This design was run with modified .lib files in place of the original ASAP7 PDK's. Gate delays, capacitances and power were changed (see the excerpt below), so these are not the results of the original ASAP7. The PDK's .lef, .gds and wire RC files are unchanged.

**src/rtl/ped_pkg.sv**
```systemverilog
// ped_pkg: shared state enumeration and default timing constants for the pedestrian signal
package ped_pkg;
  typedef enum logic [1:0] {ST_STOP, ST_WALK, ST_FLASH, ST_FAULT} ped_state_e;
  localparam int DEF_DEBOUNCE_CYC = 4;
  localparam int DEF_WALK_TIME    = 10;
  localparam int DEF_FLASH_TIME   = 8;
  localparam int DEF_FLASH_HALF   = 1;
endpackage

```
**src/rtl/ped_debounce.sv**
```systemverilog
// ped_debounce: two-flop synchroniser plus stable-count debouncer for the raw button
module ped_debounce
  import ped_pkg::*;
#(
  parameter int DEBOUNCE_CYC = DEF_DEBOUNCE_CYC
) (
  input  logic clk,
  input  logic rst_n,
  input  logic raw,
  output logic level
);
  logic s1_q, s1_d, s2_q, s2_d, level_q, level_d;
  logic [5:0] cnt_q, cnt_d;
  // accept the synchronised value only after it differs for DEBOUNCE_CYC cycles in a row
  always_comb begin
    s1_d = raw;
    s2_d = s1_q;
    level_d = level_q;
    cnt_d = '0;
    if (s2_q != level_q) begin
      if (cnt_q == 6'(DEBOUNCE_CYC - 1)) level_d = s2_q;
      else cnt_d = cnt_q + 6'd1;
    end
  end
  // synchroniser and debounce state registers
  always_ff @(posedge clk) begin
    if (!rst_n) begin
      s1_q <= 1'b0;
      s2_q <= 1'b0;
      level_q <= 1'b0;
      cnt_q <= '0;
    end else begin
      s1_q <= s1_d;
      s2_q <= s2_d;
      level_q <= level_d;
      cnt_q <= cnt_d;
    end
  end
  assign level = level_q;
endmodule

```
**src/rtl/ped_signal_ctrl.sv**
```systemverilog
// ped_signal_ctrl: pedestrian WALK/FLASH controller slaved to vehicle lamps (optional PED_COUNTDOWN_EN countdown output)
module ped_signal_ctrl
  import ped_pkg::*;
#(
  parameter int DEBOUNCE_CYC = DEF_DEBOUNCE_CYC,
  parameter int WALK_TIME    = DEF_WALK_TIME,
  parameter int FLASH_TIME   = DEF_FLASH_TIME,
  parameter int FLASH_HALF   = DEF_FLASH_HALF
) (
  input  logic clk,
  input  logic rst_n,
  input  logic red_in,
  input  logic yellow_in,
  input  logic green_in,
  input  logic ped_btn,
  output logic walk,
  output logic dont_walk,
  output logic ped_wait,
  output logic abort,
  output logic fault
`ifdef PED_COUNTDOWN_EN
  , output logic [5:0] countdown
`endif
);
  localparam logic [5:0] WT = 6'(WALK_TIME);
  localparam logic [5:0] FT = 6'(FLASH_TIME);
  localparam logic [5:0] FH = 6'(FLASH_HALF);
  ped_state_e state_q, state_d;
  logic [5:0] cnt_q, cnt_d, half_idx;
  logic deb_level, deb_prev_q, red_prev_q;
  logic walk_q, walk_d, dont_walk_q, dont_walk_d, ped_wait_q, ped_wait_d;
  logic abort_q, abort_d, fault_q, fault_d;
  logic red_only, red_entry, illegal, rise;
  ped_debounce #(.DEBOUNCE_CYC(DEBOUNCE_CYC)) u_deb (
    .clk(clk), .rst_n(rst_n), .raw(ped_btn), .level(deb_level)
  );
  assign red_only  = red_in & ~yellow_in & ~green_in;
  assign red_entry = red_only & ~red_prev_q;
  assign illegal   = green_in & (red_in | yellow_in);
  assign rise      = deb_level & ~deb_prev_q;
  // next state, phase counter, request latch and registered lamp values
  always_comb begin
    state_d = state_q;
    cnt_d = '0;
    ped_wait_d = ped_wait_q | rise;
    abort_d = 1'b0;
    if (state_q == ST_FAULT || illegal) state_d = ST_FAULT;
    else if (state_q == ST_STOP) begin
      if (red_entry && ped_wait_d) begin
        state_d = ST_WALK;
        ped_wait_d = 1'b0;
      end
    end else if (!red_only) begin
      state_d = ST_STOP;
      abort_d = 1'b1;
    end else if (state_q == ST_WALK && cnt_q == WT - 6'd1) state_d = ST_FLASH;
    else if (state_q == ST_FLASH && cnt_q == FT - 6'd1) state_d = ST_STOP;
    else cnt_d = cnt_q + 6'd1;
    half_idx = cnt_d / FH;
    walk_d = state_d == ST_WALK;
    dont_walk_d = state_d == ST_FLASH ? ~half_idx[0] : state_d != ST_WALK;
    fault_d = state_d == ST_FAULT;
  end
  // state and output registers
  always_ff @(posedge clk) begin
    if (!rst_n) begin
      state_q <= ST_STOP;
      cnt_q <= '0;
      deb_prev_q <= 1'b0;
      red_prev_q <= 1'b1;
      walk_q <= 1'b0;
      dont_walk_q <= 1'b1;
      ped_wait_q <= 1'b0;
      abort_q <= 1'b0;
      fault_q <= 1'b0;
    end else begin
      state_q <= state_d;
      cnt_q <= cnt_d;
      deb_prev_q <= deb_level;
      red_prev_q <= red_only;
      walk_q <= walk_d;
      dont_walk_q <= dont_walk_d;
      ped_wait_q <= ped_wait_d;
      abort_q <= abort_d;
      fault_q <= fault_d;
    end
  end
  assign walk = walk_q;
  assign dont_walk = dont_walk_q;
  assign ped_wait = ped_wait_q;
  assign abort = abort_q;
  assign fault = fault_q;
`ifdef PED_COUNTDOWN_EN
  logic [5:0] countdown_q, countdown_d;
  // remaining cycles of the phase being entered or continued
  always_comb countdown_d = state_d == ST_WALK ? WT - cnt_d : state_d == ST_FLASH ? FT - cnt_d : 6'd0;
  // countdown register
  always_ff @(posedge clk) countdown_q <= !rst_n ? 6'd0 : countdown_d;
  assign countdown = countdown_q;
`endif
endmodule

```
**config.mk**
```make
export PLATFORM = asap7
export DESIGN_NAME = ped_signal_ctrl
export DESIGN_NICKNAME = d
export VERILOG_FILES = /design/src/rtl/ped_pkg.sv /design/src/rtl/ped_debounce.sv /design/src/rtl/ped_signal_ctrl.sv
export SDC_FILE = /design/constraint.sdc
export NUM_CORES = 1
export LEC_CHECK = 0
export ABC_AREA = 1
export BUFFER_PORTS_ARGS = -buffer_cell BUFx2_ASAP7_75t_R
export CAP_MARGIN = 40
export CORE_UTILIZATION = 58
export CORNER = TC
export DETAILED_ROUTE_END_ITERATION = 7
export PLACE_DENSITY = 0.79
export SETUP_SLACK_MARGIN = 5.0
export SLEW_MARGIN = 25
export SYNTH_ARGS = -nofsm -noshare
export SYNTH_HDL_FRONTEND = slang
export SYNTH_HIERARCHICAL = 1
export SYNTH_MINIMUM_KEEP_SIZE = 0
export SYNTH_SLANG_ARGS = --single-unit
export TC_NLDM_LIB_FILES = /design/modified/asap7sc7p5t_AO_RVT_TT_nldm_211120.lib /design/modified/asap7sc7p5t_INVBUF_RVT_TT_nldm_220122.lib /design/modified/asap7sc7p5t_OA_RVT_TT_nldm_211120.lib /design/modified/asap7sc7p5t_SIMPLE_RVT_TT_nldm_211120.lib /design/modified/asap7sc7p5t_SEQ_RVT_TT_nldm_220123.lib
```
**constraint.sdc**
```tcl
# times in ps, capacitances in fF
create_clock -name clk -period 590 [get_ports clk]
set_input_delay 118 -clock clk [delete_from_list [all_inputs] [get_ports clk]]
set_output_delay 118 -clock clk [all_outputs]
set_load 2 [all_outputs]
```
**asap7_excerpts/config.mk**
```make
# From asap7/config.mk (excerpt)
# The design's config.mk overrides what is set with ?=.
export DONT_USE_CELLS          = *x1p*_ASAP7* *xp*_ASAP7*
export DONT_USE_CELLS          += SDF* ICG*
export MIN_ROUTING_LAYER       ?= M2
export MIN_CLK_ROUTING_LAYER   ?= M4
export MAX_ROUTING_LAYER       ?= M7
```
**asap7_excerpts/tech.lef**
```lef
# From asap7/lef/asap7_tech_1x_201209.lef (excerpt)
LAYER M2
  TYPE ROUTING ;
  DIRECTION HORIZONTAL ;
  WIDTH 0.018 ;
  PITCH 0.045 0.036 ;
END M2
LAYER M3
  TYPE ROUTING ;
  DIRECTION VERTICAL ;
  PITCH 0.036 ;
  WIDTH 0.018 ;
END M3
LAYER M4
  TYPE ROUTING ;
  DIRECTION HORIZONTAL ;
  PITCH 0.048 ;
  WIDTH 0.024 ;
END M4
LAYER M5
  TYPE ROUTING ;
  DIRECTION VERTICAL ;
  PITCH 0.048 ;
  WIDTH 0.024 ;
END M5
LAYER M6
  TYPE ROUTING ;
  DIRECTION HORIZONTAL ;
  PITCH 0.064 ;
  WIDTH 0.032 ;
END M6
LAYER M7
  TYPE ROUTING ;
  DIRECTION VERTICAL ;
  PITCH 0.064 ;
  WIDTH 0.032 ;
  TYPE ROUTING ;
  DIRECTION VERTICAL ;
END M7
# From asap7/lef/asap7sc7p5t_28_R_1x_220121a.lef (excerpt)
SITE asap7sc7p5t
  CLASS CORE ;
  SIZE 0.054 BY 0.270 ;
END asap7sc7p5t
```
**asap7_excerpts/setRC.tcl**
```tcl
# From asap7/setRC.tcl (excerpt)
# Resistance in kohm and capacitance in fF, per um of wire. Final timing uses extracted values instead.
set_layer_rc -layer M2 -resistance 4.62311E-02 -capacitance 1.84542E-01
set_layer_rc -layer M3 -resistance 3.63251E-02 -capacitance 1.53955E-01
set_layer_rc -layer M4 -resistance 2.03083E-02 -capacitance 1.89434E-01
set_layer_rc -layer M5 -resistance 1.93005E-02 -capacitance 1.71593E-01
set_layer_rc -layer M6 -resistance 1.18619E-02 -capacitance 1.76146E-01
set_layer_rc -layer M7 -resistance 1.25311E-02 -capacitance 1.47030E-01
set_wire_rc -signal -resistance 3.23151E-02 -capacitance 1.73323E-01
set_wire_rc -clock -resistance 5.13971E-02 -capacitance 1.44549E-01
```
**asap7_excerpts/modified/cells.lib**
```liberty
/* Modified .lib (not the original ASAP7 values) */
/* An excerpt, not the whole library; the values are the modified ones that the flow read. Cells:
   for some kinds of gate, the type with the most instances after synthesis of run 1. It also covers
   part of the worst setup path after synthesis of run 1. Some of that path's arcs have their delay
   table, with only the index points near the path's slews and loads. Where several tables fit an
   arc's edges, the slowest sets its delay; tables that set no delay on this path are left out.
   Further tables are examples, with their first few index points only. All files have the units and
   conditions of the first. Everything else is left out. */
/* /design/modified/asap7sc7p5t_AO_RVT_TT_nldm_211120.lib (modified) */
library (asap7sc7p5t_AO_RVT_TT_nldm_211120) {
  delay_model : table_lookup;
  capacitive_load_unit (1,ff);
  leakage_power_unit : "1pW";
  time_unit : "1ps";
  voltage_unit : "1V";
  nom_voltage : 0.7;
  lu_table_template (delay_template_7x7_x1) {
    variable_1 : input_net_transition;
    variable_2 : total_output_net_capacitance;
  }
  cell (AOI21x1_ASAP7_75t_R) {
    area : 0.11664;
    leakage_power () {
      value : 172.664;
    }
    pin (Y) {
      direction : output;
      function : "(!A1 * !B) + (!A2 * !B)";
      timing () {
        related_pin : "A1";
        timing_sense : negative_unate;
        timing_type : combinational;
        cell_rise (delay_template_7x7_x1) {
          index_1 ("5, 10");
          index_2 ("0.36, 0.72, 1.44");
          values ( \
            "10.9379, 12.9834, 16.9139", \
            "12.6075, 14.6336, 18.5875" \
          );
        }
      }
    }
    pin (A1) {
      direction : input;
      capacitance : 1.10139;
      rise_capacitance : 1.08784;
      fall_capacitance : 1.10139;
    }
    pin (A2) {
      direction : input;
      capacitance : 0.953656;
      rise_capacitance : 0.953656;
      fall_capacitance : 0.95284;
    }
    pin (B) {
      direction : input;
      capacitance : 1.12303;
      rise_capacitance : 1.12303;
      fall_capacitance : 1.12108;
    }
  }
}
/* /design/modified/asap7sc7p5t_INVBUF_RVT_TT_nldm_220122.lib (modified) */
library (asap7sc7p5t_INVBUF_RVT_TT_nldm_211120) {
  lu_table_template (delay_template_7x7_x1) {
    variable_1 : input_net_transition;
    variable_2 : total_output_net_capacitance;
  }
  cell (BUFx6f_ASAP7_75t_R) {
    area : 0.1458;
    leakage_power () {
      value : 462.477;
    }
    pin (Y) {
      direction : output;
      function : "A";
      timing () {
        related_pin : "A";
        timing_sense : positive_unate;
        timing_type : combinational;
        cell_rise (delay_template_7x7_x1) {
          index_1 ("5, 10, 20");
          index_2 ("2.88, 5.76");
          values ( \
            "14.9827, 17.4526", \
            "16.7483, 19.2131", \
            "20.12, 22.5748" \
          );
        }
      }
    }
    pin (A) {
      direction : input;
      capacitance : 1.25098;
      rise_capacitance : 1.24976;
      fall_capacitance : 1.25098;
    }
  }
  cell (INVx1_ASAP7_75t_R) {
    area : 0.04374;
    leakage_power () {
      value : 97.2017;
    }
    pin (Y) {
      direction : output;
      function : "!A";
      timing () {
        related_pin : "A";
        timing_sense : negative_unate;
        timing_type : combinational;
        cell_rise (delay_template_7x7_x1) {
          index_1 ("5, 10, 20, 40");
          index_2 ("1.44, 2.88");
          values ( \
            "18.9936, 30.0607", \
            "22.4187, 33.4139", \
            "29.4684, 40.8477", \
            "39.9483, 54.4957" \
          );
        }
      }
    }
    pin (A) {
      direction : input;
      capacitance : 0.502142;
      rise_capacitance : 0.502142;
      fall_capacitance : 0.501914;
    }
  }
}
/* /design/modified/asap7sc7p5t_OA_RVT_TT_nldm_211120.lib (modified) */
library (asap7sc7p5t_OA_RVT_TT_nldm_211120) {
  lu_table_template (delay_template_7x7_x1) {
    variable_1 : input_net_transition;
    variable_2 : total_output_net_capacitance;
  }
  cell (OA21x2_ASAP7_75t_R) {
    area : 0.10206;
    pin (Y) {
      direction : output;
      function : "(A1 * B) + (A2 * B)";
      timing () {
        related_pin : "B";
        timing_sense : positive_unate;
        timing_type : combinational;
        when : "(A1 * !A2)";
        cell_rise (delay_template_7x7_x1) {
          index_1 ("5, 10");
          index_2 ("1.44, 2.88");
          values ( \
            "26.5872, 31.074", \
            "27.9912, 32.4759" \
          );
        }
      }
    }
    pin (A1) {
      direction : input;
      capacitance : 0.64898;
      rise_capacitance : 0.64016;
      fall_capacitance : 0.64898;
    }
    pin (A2) {
      direction : input;
      capacitance : 0.684322;
      rise_capacitance : 0.683191;
      fall_capacitance : 0.684322;
    }
    pin (B) {
      direction : input;
      capacitance : 0.670005;
      rise_capacitance : 0.670005;
      fall_capacitance : 0.66118;
    }
  }
  cell (OAI21x1_ASAP7_75t_R) {
    area : 0.11664;
    leakage_power () {
      value : 121.874;
    }
    pin (Y) {
      direction : output;
      function : "(!A1 * !A2) + (!B)";
    }
    pin (A1) {
      direction : input;
      capacitance : 1.30151;
      rise_capacitance : 1.30151;
      fall_capacitance : 1.28355;
    }
    pin (A2) {
      direction : input;
      capacitance : 1.11442;
      rise_capacitance : 1.11442;
      fall_capacitance : 1.11433;
    }
    pin (B) {
      direction : input;
      capacitance : 1.46331;
      rise_capacitance : 1.4608;
      fall_capacitance : 1.46331;
    }
  }
}
/* /design/modified/asap7sc7p5t_SIMPLE_RVT_TT_nldm_211120.lib (modified) */
library (asap7sc7p5t_SIMPLE_RVT_TT_nldm_211120) {
  lu_table_template (delay_template_7x7_x1) {
    variable_1 : input_net_transition;
    variable_2 : total_output_net_capacitance;
  }
  power_lut_template (power_template_7x7_x1) {
    variable_1 : input_transition_time;
    variable_2 : total_output_net_capacitance;
  }
  cell (AND2x2_ASAP7_75t_R) {
    area : 0.08748;
    leakage_power () {
      value : 179.743;
    }
    pin (Y) {
      direction : output;
      function : "(A * B)";
      timing () {
        related_pin : "B";
        timing_sense : positive_unate;
        timing_type : combinational;
        cell_fall (delay_template_7x7_x1) {
          index_1 ("10, 20, 40");
          index_2 ("1.44, 2.88, 5.76");
          values ( \
            "27.3212, 31.4285, 38.4179", \
            "32.1717, 36.2523, 43.261", \
            "40.699, 44.9213, 51.9083" \
          );
        }
      }
    }
    pin (A) {
      direction : input;
      capacitance : 0.454326;
      rise_capacitance : 0.454326;
      fall_capacitance : 0.441897;
    }
    pin (B) {
      direction : input;
      capacitance : 0.494743;
      rise_capacitance : 0.494463;
      fall_capacitance : 0.494743;
    }
  }
  cell (NAND2x1_ASAP7_75t_R) {
    area : 0.08748;
    leakage_power () {
      value : 93.0602;
    }
    pin (Y) {
      direction : output;
      function : "(!A) + (!B)";
      internal_power () {
        related_pin : "B";
        rise_power (power_template_7x7_x1) {
          index_1 ("5, 10");
          index_2 ("0.72, 1.44");
          values ( \
            "0.162872, 0.169351", \
            "0.156464, 0.16154" \
          );
        }
      }
    }
    pin (A) {
      direction : input;
      capacitance : 0.881263;
      rise_capacitance : 0.881263;
      fall_capacitance : 0.849034;
    }
    pin (B) {
      direction : input;
      capacitance : 0.881395;
      rise_capacitance : 0.88007;
      fall_capacitance : 0.881395;
    }
  }
  cell (NAND2x2_ASAP7_75t_R) {
    area : 0.1458;
    pin (Y) {
      direction : output;
      function : "(!A) + (!B)";
      timing () {
        related_pin : "B";
        timing_sense : negative_unate;
        timing_type : combinational;
        cell_rise (delay_template_7x7_x1) {
          index_1 ("20, 40, 80");
          index_2 ("1.44, 2.88");
          values ( \
            "22.4628, 28.2552", \
            "30.0355, 37.8195", \
            "40.7941, 51.5993" \
          );
        }
      }
    }
    pin (A) {
      direction : input;
      capacitance : 1.71062;
      rise_capacitance : 1.71062;
      fall_capacitance : 1.64431;
    }
    pin (B) {
      direction : input;
      capacitance : 1.81517;
      rise_capacitance : 1.81394;
      fall_capacitance : 1.81517;
    }
  }
  cell (NOR2x1_ASAP7_75t_R) {
    area : 0.08748;
    leakage_power () {
      value : 114.067;
    }
    pin (Y) {
      direction : output;
      function : "(!A * !B)";
      timing () {
        related_pin : "A";
        timing_sense : negative_unate;
        timing_type : combinational;
        cell_fall (delay_template_7x7_x1) {
          index_1 ("10, 20, 40");
          index_2 ("1.44, 2.88");
          values ( \
            "13.8558, 18.955", \
            "17.5767, 22.788", \
            "23.5292, 30.0296" \
          );
        }
      }
      internal_power () {
        related_pin : "B";
        rise_power (power_template_7x7_x1) {
          index_1 ("5, 10");
          index_2 ("0.72, 1.44, 2.88");
          values ( \
            "0.164218, 0.167437, 0.169749", \
            "0.159012, 0.163964, 0.165338" \
          );
        }
      }
    }
    pin (A) {
      direction : input;
      capacitance : 0.931265;
      rise_capacitance : 0.896281;
      fall_capacitance : 0.931265;
    }
    pin (B) {
      direction : input;
      capacitance : 0.945977;
      rise_capacitance : 0.945977;
      fall_capacitance : 0.94368;
    }
  }
  cell (NOR2x2_ASAP7_75t_R) {
    area : 0.1458;
    pin (Y) {
      direction : output;
      function : "(!A * !B)";
      timing () {
        related_pin : "B";
        timing_sense : negative_unate;
        timing_type : combinational;
        cell_fall (delay_template_7x7_x1) {
          index_1 ("10, 20");
          index_2 ("1.44, 2.88, 5.76");
          values ( \
            "9.81625, 12.4437, 17.6554", \
            "12.6301, 15.9912, 21.4178" \
          );
        }
      }
    }
    pin (A) {
      direction : input;
      capacitance : 1.79563;
      rise_capacitance : 1.73226;
      fall_capacitance : 1.79563;
    }
    pin (B) {
      direction : input;
      capacitance : 1.90727;
      rise_capacitance : 1.90727;
      fall_capacitance : 1.90047;
    }
  }
  cell (OR3x1_ASAP7_75t_R) {
    area : 0.08748;
    leakage_power () {
      value : 135.338;
    }
    pin (Y) {
      direction : output;
      function : "(A) + (B) + (C)";
      timing () {
        related_pin : "A";
        timing_sense : positive_unate;
        timing_type : combinational;
        cell_rise (delay_template_7x7_x1) {
          index_1 ("5, 10, 20");
          index_2 ("0.72, 1.44");
          values ( \
            "16.2317, 19.9653", \
            "18.2761, 22.0026", \
            "21.7836, 25.5191" \
          );
        }
      }
    }
    pin (A) {
      direction : input;
      capacitance : 0.680235;
      rise_capacitance : 0.680235;
      fall_capacitance : 0.677824;
    }
    pin (B) {
      direction : input;
      capacitance : 0.636021;
      rise_capacitance : 0.623004;
      fall_capacitance : 0.636021;
    }
    pin (C) {
      direction : input;
      capacitance : 0.63635;
      rise_capacitance : 0.622119;
      fall_capacitance : 0.63635;
    }
  }
  cell (XNOR2x2_ASAP7_75t_R) {
    area : 0.16038;
    leakage_power () {
      value : 219.979;
    }
    pin (Y) {
      direction : output;
      function : "(A * B) + (!A * !B)";
      timing () {
        related_pin : "A";
        timing_sense : positive_unate;
        timing_type : combinational;
        when : "B";
        cell_rise (delay_template_7x7_x1) {
          index_1 ("5, 10, 20");
          index_2 ("1.44, 2.88");
          values ( \
            "23.6847, 27.6819", \
            "24.9335, 28.9302", \
            "27.3651, 31.3484" \
          );
        }
      }
    }
    pin (A) {
      direction : input;
      capacitance : 0.768397;
      rise_capacitance : 0.76503;
      fall_capacitance : 0.768397;
    }
    pin (B) {
      direction : input;
      capacitance : 0.742875;
      rise_capacitance : 0.742875;
      fall_capacitance : 0.660258;
    }
  }
}
/* /design/modified/asap7sc7p5t_SEQ_RVT_TT_nldm_220123.lib (modified) */
library (asap7sc7p5t_SEQ_RVT_TT_nldm_220123) {
  lu_table_template (delay_template_7x7) {
    variable_1 : input_net_transition;
    variable_2 : total_output_net_capacitance;
  }
  power_lut_template (passive_power_template_7x1) {
    variable_1 : input_transition_time;
  }
  cell (DFFHQNx1_ASAP7_75t_R) {
    area : 0.2916;
    leakage_power () {
      value : 257.305;
    }
    pin (QN) {
      direction : output;
      function : "IQN";
      timing () {
        related_pin : "CLK";
        timing_sense : non_unate;
        timing_type : rising_edge;
        cell_rise (delay_template_7x7) {
          index_1 ("5, 10, 20");
          index_2 ("0.72, 1.44");
          values ( \
            "56.2627, 62.1102", \
            "58.3336, 64.1876", \
            "62.2435, 68.0993" \
          );
        }
      }
    }
    pin (CLK) {
      direction : input;
      capacitance : 0.536452;
      rise_capacitance : 0.536148;
      fall_capacitance : 0.536452;
      internal_power () {
        when : "(!D * !QN)";
        fall_power (passive_power_template_7x1) {
          index_1 ("5, 10, 20");
          values ( \
            "0.447593, 0.444916, 0.440315" \
          );
        }
      }
    }
    pin (D) {
      direction : input;
      capacitance : 0.631469;
      rise_capacitance : 0.631469;
      fall_capacitance : 0.627948;
    }
    ff (IQN,IQNN) {
      clocked_on : "CLK";
      next_state : "!D";
    }
  }
}
```
(results with the modified .lib)
# Word-level counts from Yosys, hierarchy flattened

Cells that the tools add are included.

Multiplexer cells: 16
Reduce and logical (&&, ||, !) cells: 9
Bitwise gates (word level): 15
Eq/ne operators: 11
Add/subtract/negate cells: 2

Operators with widths:

| cell                | number |
|---|---|
| $add 6x1->6 const B | 2 |
| $mux 2              | 6 |
| $mux 1              | 10 |
| $eq 2x2->1 const B  | 4 |
| $not 1->1           | 8 |
| $eq 6x2->1 const B  | 1 |
| $eq 6x3->1 const B  | 1 |
| $eq 6x4->1 const B  | 1 |
| $reduce_or 3->1     | 2 |
| $reduce_or 6->1     | 1 |
| $and 1x1->1         | 5 |
| $eq 2x1->1 const B  | 2 |
| $logic_and 1x1->1   | 3 |
| $logic_not 2->1     | 1 |
| $ne 2x1->1 const B  | 1 |
| $or 1x1->1          | 2 |
| $reduce_and 2->1    | 1 |
| $logic_or 1x1->1    | 1 |
| $ne 1x1->1          | 1 |

Output and inout port bits: 5
Input port bits: 6
Bits in registers: 24
Logic and storage cells: 67

# Depth between registers and ports, before layout

Gate-level depths: netlist of run 1.

Word-level depth: 10
Gate-level depth with buffers: 8

# Modules after synthesis

The synthesis of run 1 kept the hierarchy.

Modules (own cells, without submodules):

| module          | area each (µm²) | cells an instance | sequential area each (µm²) | instances |
|---|---|---|---|---|
| ped_signal_ctrl | 12.787          | 97                | 4.374                      | 1 |
| ped_debounce    | 6.313           | 45                | 2.624                      | 1 |

# Worst setup path after synthesis of run 1

OpenSTA, ideal clock, no wires.

Path type: input to register
From: input green_in
To: register dont_walk_q (netlist: dont_walk)
Setup time: 24.4 ps
Stages: 6
Slack: 285.1 ps
Arrival: 280.5 ps
Data required time: 565.6 ps
Path through: OA21x2 > NOR2x2 > AND2x2 > INVx1 > NOR2x1 > NAND2x2

Word-level cells in the longest chain between the ends: 9
Elaborated cells between the ends (all ways): 17

RTL lines:

| element                                         | RTL line              | RTL |
|---|---|---|
| from (decl)                                     | ped_signal_ctrl.sv:14 | `input logic green_in,` |
| $not 1->1                                       | ped_signal_ctrl.sv:37 | `assign red_only = red_in & ~yellow_in & ~green_in;` |
| $and 1x1->1                                     | ped_signal_ctrl.sv:37 |  |
| $and 1x1->1                                     | ped_signal_ctrl.sv:38 | `assign red_entry = red_only & ~red_prev_q;` |
| $logic_and 1x1->1                               | ped_signal_ctrl.sv:49 | `if (red_entry && ped_wait_d) begin` |
| $mux 2                                          | ped_signal_ctrl.sv:49 |  |
| $mux 2                                          | ped_signal_ctrl.sv:48 | `else if (state_q == ST_STOP) begin` |
| $mux 2                                          | ped_signal_ctrl.sv:47 | `if (state_q == ST_FAULT \|\| illegal) state_d = ST_FAULT;` |
| $ne 2x1->1 / $eq 2x2->1 (equally long branches) | ped_signal_ctrl.sv:61 | `dont_walk_d = state_d == ST_FLASH ? ~half_idx[0] : state_d != ST_WALK;` |
| $mux 1 *                                        | ped_signal_ctrl.sv:61 |  |
| to (signal assigned)                            | ped_signal_ctrl.sv:82 | `dont_walk_q <= dont_walk_d;` |
| to (decl)                                       | ped_signal_ctrl.sv:31 | `logic walk_q, walk_d, dont_walk_q, dont_walk_d, ped_wait_q, ped_wait_d;` |

Every way passes the cells marked *; elsewhere a longest branch is shown, timed or not.
A chain may end at the register's enable or synchronous reset.

# The excerpt's cells in the synthesized netlist of run 1

Cells by type:

| library cell     | number | area of all instances (µm²) |
|---|---|---|
| NOR2x1           | 28     | 2.449 |
| DFFHQNx1         | 24     | 6.998 |
| INVx1            | 17     | 0.744 |
| NAND2x1          | 14     | 1.225 |
| AOI21x1          | 6      | 0.700 |
| NAND2x2          | 5      | 0.729 |
| AND2x2           | 5      | 0.437 |
| XNOR2x2          | 4      | 0.642 |
| NOR2x2           | 4      | 0.583 |
| OAI21x1          | 3      | 0.350 |
| OR3x1            | 3      | 0.262 |
| BUFx6f           | 1      | 0.146 |
| OA21x2           | 1      | 0.102 |
| other types (12) | 27     | 3.732 |
| total            | 142    | 19.100 |

# Worst setup path after synthesis of run 1, arc by arc

OpenSTA, ideal clock, no wires.

Path type: input to register
Input arrival: 118.0 ps

Arcs:

| library cell | arc    | transitions  | input slew (ps) | output load (fF) | cell delay (ps) |
|---|---|---|---|---|---|
| OA21x2       | B to Y | rise to rise | 0.0             | 1.91             | 26.6 |
| NOR2x2       | B to Y | rise to fall | 17.4            | 4.52             | 18.1 |
| AND2x2       | B to Y | fall to fall | 27.8            | 2.88             | 39.6 |
| INVx1        | A to Y | fall to rise | 19.6            | 1.79             | 32.0 |
| NOR2x1       | A to Y | rise to fall | 39.5            | 1.82             | 25.1 |
| NAND2x2      | B to Y | fall to rise | 26.1            | 0.63             | 21.2 |

Arrival: 280.5 ps
Data required time: 565.6 ps
Slack: 285.1 ps

(results with the modified .lib)
==> results.toml, run 1 <==
[run_status]
status = "complete, no violations"

[route]
finalWirelength_um = 232
drc_errors = 0
avgRoutedWirePerCell_um = 1.19
drt_pre_antenna_iters = 3
wl_m3_um = 115
drtIter0Drc = 26
wirelength_m2_um = 97
num_vias = 1007
avgViaCountPerCell = 5.16
ant_nets = 0
dr_wl_m4_um = 9

[global_routing]
grt_max_degree = 14
grt_pass1_wl_um = 421
gr-total-overflow = 0
grt_pass1_vias = 1031
groute.usage.overall_pct = 5.48

[sta]
tightest_slew_ps = 97.2
final.setup.worst_slack_ps = 263
clock.fmax_mhz = 3060
rsz0062_at_grt = "false"
fin_crit_ps = 327
max_slew_margin_pct = 69.6
setup_viol = 0
report.final.slew_viol_count = 0
tns_ps = 0
hold_viol = 0
fin_crit_sh_pct = 55.4
skew_ps = 4.49

[floorplan]
die_y_um = 7.74
dieArea_um2 = 59.9
rows = 20
boundaryPins = 11
start_util_pct = 62.4
fp.dieW_um = 7.74
core_um2 = 30.6

[worst_setup_path]
end_kind = "flip-flop"
r2r-end = "cnt_q[4]"
critPathLaunchType = "flip-flop"
path_max_fanout = 5
cp.required_ps = 625
critPathArrivalTime_ps = 362
criticalPathCategory = "flip-flop to flip-flop"
rr_worst_depth = 6
rr_startpoint = "state_q[1]"
r2r_slack_ps = 263

[yosys]
ys_types = 25
yosysSeqAreaShare_pct = 36.6
synth-seq-cells = 24
yosysWarnings = 33
yosys-top-cells-area = "DFFHQNx1, NOR2x1, NOR3x1"
synthesis.area_um2 = 19.1
synth_top_cell_by_area = "DFFHQNx1"
synth_top_area_share_pct = 36.6
synthesis.nets = 148
synth_area_per_cell_um2 = 0.135
synth_cells = 142

[placed_design]
dp_hpwl_um = 194
placed_cells = 191
pre_cts_slack_ps = 252
numPortBuffers = 10
gp_congestion = 0.470

[hold_path]
min_from = "u_deb/s1_q"
hold_path_end = "u_deb/s2_q"
worst_hold_path.num_cells = 1
hp-class = "flip-flop to flip-flop"

[finish]
diodes = 0
num-nets-final = 162
fin_util_pct = 69.2
fillCellCount = 160
multiInputGateArea_um2 = 10.7
final_cell_count_no_fill = 195
area_growth_pct = 10.9
regArea_um2 = 7.00
drive_gt1_share_pct = 30.3

[clock_network]
clock_path_buffers = 2
cts_hold_buf = 0
clk-insertion-delay-late_ps = 52
htreeDepth = 1
root_buffer = "BUFx2"
cts_buffers = 3
clk_pin_slew_ps = 45
post_cts_resized = 0
cts_setup_buffers = 0
cts_tree = "done"
clkSinkCount = 24

[run]
maxCapViolations = 0

[pwr]
p_per_area_nw_per_um2 = 3280
vdd_drop_max_v = 0.00239
leakagePower_uw = 0.0207
-- metrics by stage --
stage | hold WS (ps) | power, uW | cell area (um2)
floorplan | 58.3 | 46.8 | 19.1
global placement | 58.5 | 48.3 | 20.8
detailed placement | 59.7 | 48.4 | 20.8
CTS | 54.2 | 69.8 | 21.2
global route | 54.8 | 71.7 | 21.2
finish | 53.6 | 69.4 | 21.2
-- synthesized netlist by cell type (all sizes together) --
cell type,count
AND2,5
AND3,1
AND4,1
AO21,1
AOI21,6
BUF,1
DFFHQN,24
INV,24
NAND2,19
NAND3,1
NOR2,32
NOR3,11
OA21,1
OA211,1
OAI21,3
OR3,3
XNOR2,4
XOR2,4
-- cell type report --
cell class              count  area share (%)
flip-flops and latches     24            33.0
repair buffers             10            3.44
inverters                  24            5.92
well taps                  40            5.51
clock buffers               4            1.58
multi-input cells          93            50.5
-- sequential cells by signal, summed over array words and instances (netlist names) --
signal,flops
abort,1
u_deb/s2_q,1
ped_wait,1
u_deb/level,1
fault,1
deb_prev_q,1
red_prev_q,1
state_q,2
u_deb/s1_q,1
walk,1
cnt_q,6
u_deb/cnt_q,6
dont_walk,1
-- layout by cell type (no fill, tap or decap), types with 2 or more instances in the layout --
cell type   n
AND2x2      5
BUFx2      13
INVx1      17
NAND2x2     5
XOR2x2      4
INVx2       3
XNOR2x2     4
DFFHQNx1   24
OAI21x1     3
NOR2x2      4
NOR3x2      2
INVx3       2
NOR3x1      9
NAND2x1    14
AOI21x1     6
OR3x1       3
NOR2x1     28
-- routing by layer --
metal,vias to the layer above,GRT usage [%],share of wire (%)
M1,455,-,-
M6,0,0,0
M7,-,0,0
M5,0,2.36,3.9
M4,10,1.96,3.9
M3,21,10.6,50
M2,521,11.9,42
-- worst max-delay path, stage by stage (launching register included) --
cell	delay, ps
DFFHQNx1	104
INVx5	35
NOR2x1	18
NAND2x1	32
NOR2x1	24
OR3x1	74
NOR3x1	21
-- power by group --
group	total (uW)	internal, uW	switching [uW]
registers	39.0	37.9	1.05
logic	7.72	2.43	5.27
clock network	22.7	6.94	15.8
total	69.4	47.3	22.1
-- worst max-delay path by stage --
stage	from	endpoint	slack (ps)
final	state_q[1]	cnt_q[4]	263
after floorplan	green_in	dont_walk	285
after CTS	state_q[1]	cnt_q[4]	263
after detailed placement	green_in	dont_walk	252
after global routing	state_q[1]	cnt_q[4]	251
after global placement	green_in	dont_walk	255
-- cell families after synthesis --
logic type	share of synthesized area, %
buffers and inverters	7.33
xor gates and xnor gates	6.72
AOI/OAI and AO/OA	7.10
and+or+nand+nor	42.2
DFF	36.6
(Power assumes the default switching activity.)
==> run 2: changes to the inputs <==
Settings changed: CORE_UTILIZATION 58 to 53, PLACE_DENSITY 0.79 to 0.76.
Clock period 590 ps to 285 ps, I/O delays scaled along.
(results with the modified .lib)
==> results.toml, run 2 (synthesis gave the netlist of run 1 again) <==
[route]
drtIter0Drc = 1
drt_pre_antenna_iters = 2
avgRoutedWirePerCell_um = 1.24
ant_nets = 0
finalWirelength_um = 271
num_vias = 1151
avgViaCountPerCell = 5.28
drc_errors = 0

[sta]
hold_viol = 0
fin_crit_sh_pct = 104
skew_ps = 5.80
tightest_slew_ps = 73.3
final.setup.worst_slack_ps = -10.1
report.final.slew_viol_count = 0
max_slew_margin_pct = 77.1
setup_viol = 6
fin_crit_ps = 295
rsz0062_at_grt = "true"
clock.fmax_mhz = 3390

[placed_design]
place_area_um2 = 22.0
placed_cells = 204
numPortBuffers = 10
dp_hpwl_um = 210
gp_congestion = 0.485

[worst_setup_path]
cp.required_ps = 322
crit_chain = "BUFx6f, NOR2x1, INVx2, NOR2x1, AND2x2, OR3x1, BUFx6f, NOR3x1"
critPathArrivalTime_ps = 332
end_kind = "flip-flop"
path_max_fanout = 5
slowest_stage = "DFFHQNx2"
criticalPathCategory = "flip-flop to flip-flop"
critPathMaxStageDelay_ps = 92
critPathLaunchType = "flip-flop"
path_buf_inv = 3
cp_top_family = "simple AND/OR/NAND/NOR gates"

[run_status]
status = "finished with violations"
violations = "negative setup slack"

[clock_network]
clk_pin_slew_ps = 49
cts_tree = "done"
root_buffer = "BUFx2"
clk-insertion-delay-late_ps = 54
htreeDepth = 1
clock_path_buffers = 2
clkSinkCount = 24
cts_buffers = 3

[global_routing]
grt_pass1_wl_um = 459
groute.usage.overall_pct = 5.49
gr-total-overflow = 0
grt_pass1_vias = 1180
grt_max_degree = 15

[floorplan]
dieArea_um2 = 64.0
fp.dieW_um = 8.00
rows = 21
die_y_um = 8.00
core_um2 = 33.7
boundaryPins = 11
start_util_pct = 56.7

[pwr]
vdd_drop_max_v = 0.00225
total_power_uw = 149
p_per_area_nw_per_um2 = 6370
leakagePower_uw = 0.0257

[finish]
fin_util_pct = 69.4
largestRegisters = "cnt_q (6), u_deb/cnt_q (6), state_q (2)"
final_common_cell = "NOR2x1"
layout_common_cells = "NOR2x1, DFFHQNx1, BUFx3, INVx1, NAND2x1"
num-nets-final = 183
diodes = 0
area_growth_pct = 22.4
drive_gt1_share_pct = 40.3
fillCellCount = 156
stdcell_area_um2 = 23.4
final_cell_count_no_fill = 218

[hold_path]
hp-class = "primary input to flip-flop"

[run]
maxCapViolations = 0
[run 2: cell types whose count changed in the layout (fill, tap and decap cells not counted), sizes merged]
cell | previous run | this run
BUF | 14 | 34
INV | 24 | 25
[run 2: layer usage]
metal,up-vias,global-route usage (%),routed length (um)
M5,0,2.30,9
M2,610,9.72,101
M3,33,12.9,148
M4,11,1.63,12
M6,0,0,0
M1,497,-,-
M7,-,0,0
[run 2: worst reg2reg max path: stages (launching register included)]
cell and delay (ps):
DFFHQNx2 92, BUFx6f 25, NOR2x1 11, INVx2 20
NOR2x1 17, AND2x2 34, OR3x1 38, BUFx6f 26
NOR3x1 15
[run 2: area by class of cell]
cell class,count,area [um2],area share (%)
Multi-Input combinational cell,93,10.7,45.8
Sequential cell,24,7.01,30.0
Timing Repair Buffer,31,2.80,12.0
Inverter,24,1.31,5.61
Tap cell,42,1.22,5.24
Clock buffer,3,0.219,0.936
Clock inverter,1,0.102,0.437
[run 2: timing repair]
| item | in CTS | in global routing |
|---|---|---|
| setup endpoints to repair | 7 | 7 |
| pin swaps | 1 | 9 |
| hold buffers | 0 | 0 |
| resized for setup | 1 | 2 |
| setup buffers | 5 | 5 |
[run 2: path summary, 6_finish.rpt]
check / from / to / slack [ps] / cells after the start
setup / recovery: state_q[1] / cnt_q[3] / -10 / 8
hold / removal: ped_btn / u_deb/s1_q / 16 / 2
setup reg to reg: state_q[1] / cnt_q[3] / -10 / 8
hold reg to reg: u_deb/s1_q / u_deb/s2_q / 58 / 1
[run 2: power by group]
part	leakage (uW)	switching [uW]	internal, uW
Sequential	0.00599	1.61	78.5
Combinational	0.0192	13.3	9.54
Clock	0.000474	35.0	10.9
[run 2: stage by stage]
stage | hold WS, ps | setup WS [ps] | setup TNS (ps)
after floorplan | 56.3 | 4.44 | 0
final | 16.3 | -10.1 | -47.4
after CTS | 15.1 | -7.55 | -32.5
after detailed placement | 59.8 | -6.13 | -25.7
after global routing | 14.1 | -16.6 | -98.1
after global placement | 58.2 | -0.984 | -0.984
==> run 3: changes to the inputs <==
Settings changed: SKIP_LAST_GASP set to 1.
(results with the modified .lib)
==> results.toml, run 3 (synthesis gave the netlist of run 1 again) <==
[pwr]
internal_power_uw = 99.0
pwr-share-comb_pct = 15.4
total_power_uw = 149
p_per_area_nw_per_um2 = 6370
vdd_drop_max_v = 0.00225
leakagePower_uw = 0.0257
power_switching_uw = 50.0
swShare_pct = 33.6
pwr-share-clk_pct = 30.9
p_seq_share_pct = 53.8

[worst_setup_path]
end_kind = "flip-flop"
cp.required_ps = 322
critPathLaunchType = "flip-flop"
path_max_fanout = 5
criticalPathCategory = "flip-flop to flip-flop"
critPathArrivalTime_ps = 332

[hold_path]
hp-class = "primary input to flip-flop"

[route]
wirelength_m2_um = 101
wl_m3_um = 149
avgRoutedWirePerCell_um = 1.25
drtIter0Drc = 1
dr_wl_m4_um = 12
drc_errors = 0
num_vias = 1150
ant_nets = 0
drt_pre_antenna_iters = 2
avgViaCountPerCell = 5.28
finalWirelength_um = 272

[sta]
final.setup.worst_slack_ps = -10.2
setup_viol = 6
report.final.slew_viol_count = 0
clock.fmax_mhz = 3390
fin_crit_sh_pct = 104
tightest_slew_ps = 73.3
tns_ps = -47.7
skew_ps = 5.92
max_slew_margin_pct = 77.1
fin_crit_ps = 295
rsz0062_at_grt = "true"
hold_viol = 0

[clock_network]
htreeDepth = 1
clk_pin_slew_ps = 49
clock_path_buffers = 2
clk-insertion-delay-late_ps = 54
cts_tree = "done"
clkSinkCount = 24
cts_buffers = 3
root_buffer = "BUFx2"
cts_hold_buf = 0

[global_routing]
grt_max_degree = 15
grt_pass1_wl_um = 459
groute.usage.overall_pct = 5.49
grt_pass1_vias = 1180
gr-total-overflow = 0

[floorplan]
start_util_pct = 56.7
die_y_um = 8.00
rows = 21
boundaryPins = 11
fp.dieW_um = 8.00
dieArea_um2 = 64.0
core_um2 = 33.7

[finish]
diodes = 0
largestRegisters = "cnt_q (6), u_deb/cnt_q (6), state_q (2)"
layout_common_cells = "NOR2x1, DFFHQNx1, BUFx3, INVx1, NAND2x1"
area_growth_pct = 22.4
drive_gt1_share_pct = 40.3
num-nets-final = 183
fillCellCount = 156
final_common_cell = "NOR2x1"

[placed_design]
dp_hpwl_um = 210
gp_congestion = 0.485
pre_cts_slack_ps = -6.13
numPortBuffers = 10

[run_status]
status = "finished with violations"
violations = "negative setup slack"

[run]
maxCapViolations = 0
[run 3: cell counts in the layout (fill, tap and decap cells not counted)]
No cell type changed its count.
[run 3: through the flow]
step / utilization, % / area (um2) / std cells / hold slack [ps]
2_1_floorplan: - / 19.1 / 142 / 56.3
3_3_place_gp: 65.2 / 22.0 / 204 / 58.2
3_5_place_dp: 65.2 / 22.0 / 204 / 59.8
4_1_cts: 67.7 / 22.8 / 213 / 15.1
5_1_grt: 69.4 / 23.4 / 218 / 14.1
6_report: 69.4 / 23.4 / 218 / 16.2
[run 3: path summary, 6_finish.rpt]
kind,startpoint,end,slack [ps],cells after the start
setup / recovery,state_q[1],cnt_q[3],-10,8
hold / removal,ped_btn,u_deb/s1_q,16,2
setup reg to reg,state_q[1],cnt_q[3],-10,8
hold reg to reg,u_deb/s1_q,u_deb/s2_q,58,1
[run 3: repair_timing]
action,in CTS,in global routing
gates resized for setup,1,2
setup buffers,5,5
pin swaps,1,8
setup endpoints to repair,7,7
[run 3: power groups by stage]
| stage | Combinational (uW) | Clock [uW] | Sequential [uW] |
|---|---|---|---|
| detailed placement | 18.3 | 0 | 84.2 |
| global placement | 18.0 | 0 | 84.1 |
| finish | 22.9 | 46.0 | 80.1 |
| global route | 24.0 | 49.4 | 80.3 |
| floorplan | 13.0 | 0 | 84.0 |
| CTS | 20.4 | 47.4 | 80.2 |
[run 3: critical path: stages, from the launching register on]
cell and delay (ps):
DFFHQNx2 92, BUFx6f 25, NOR2x1 11, INVx2 20
NOR2x1 17, AND2x2 34, OR3x1 38, BUFx6f 25
NOR3x1 13
[run 3: cell type report]
type | count | area (um2) | area share, %
clock inverters | 1 | 0.102 | 0.437
inverters | 24 | 1.31 | 5.61
repair buffers | 31 | 2.80 | 12.0
clock buffers | 3 | 0.219 | 0.936
flip-flops and latches | 24 | 7.01 | 30.0
well taps | 42 | 1.22 | 5.24
multi-input cells | 93 | 10.7 | 45.8
[run 3: per-layer routing]
layer,track usage [%],part of all wire (%),up-vias
M2,9.72,37,610
M5,2.30,3.3,0
M6,0,0,0
M7,0,0,-
M4,1.63,4.4,11
M3,12.9,55,32
M1,-,-,497
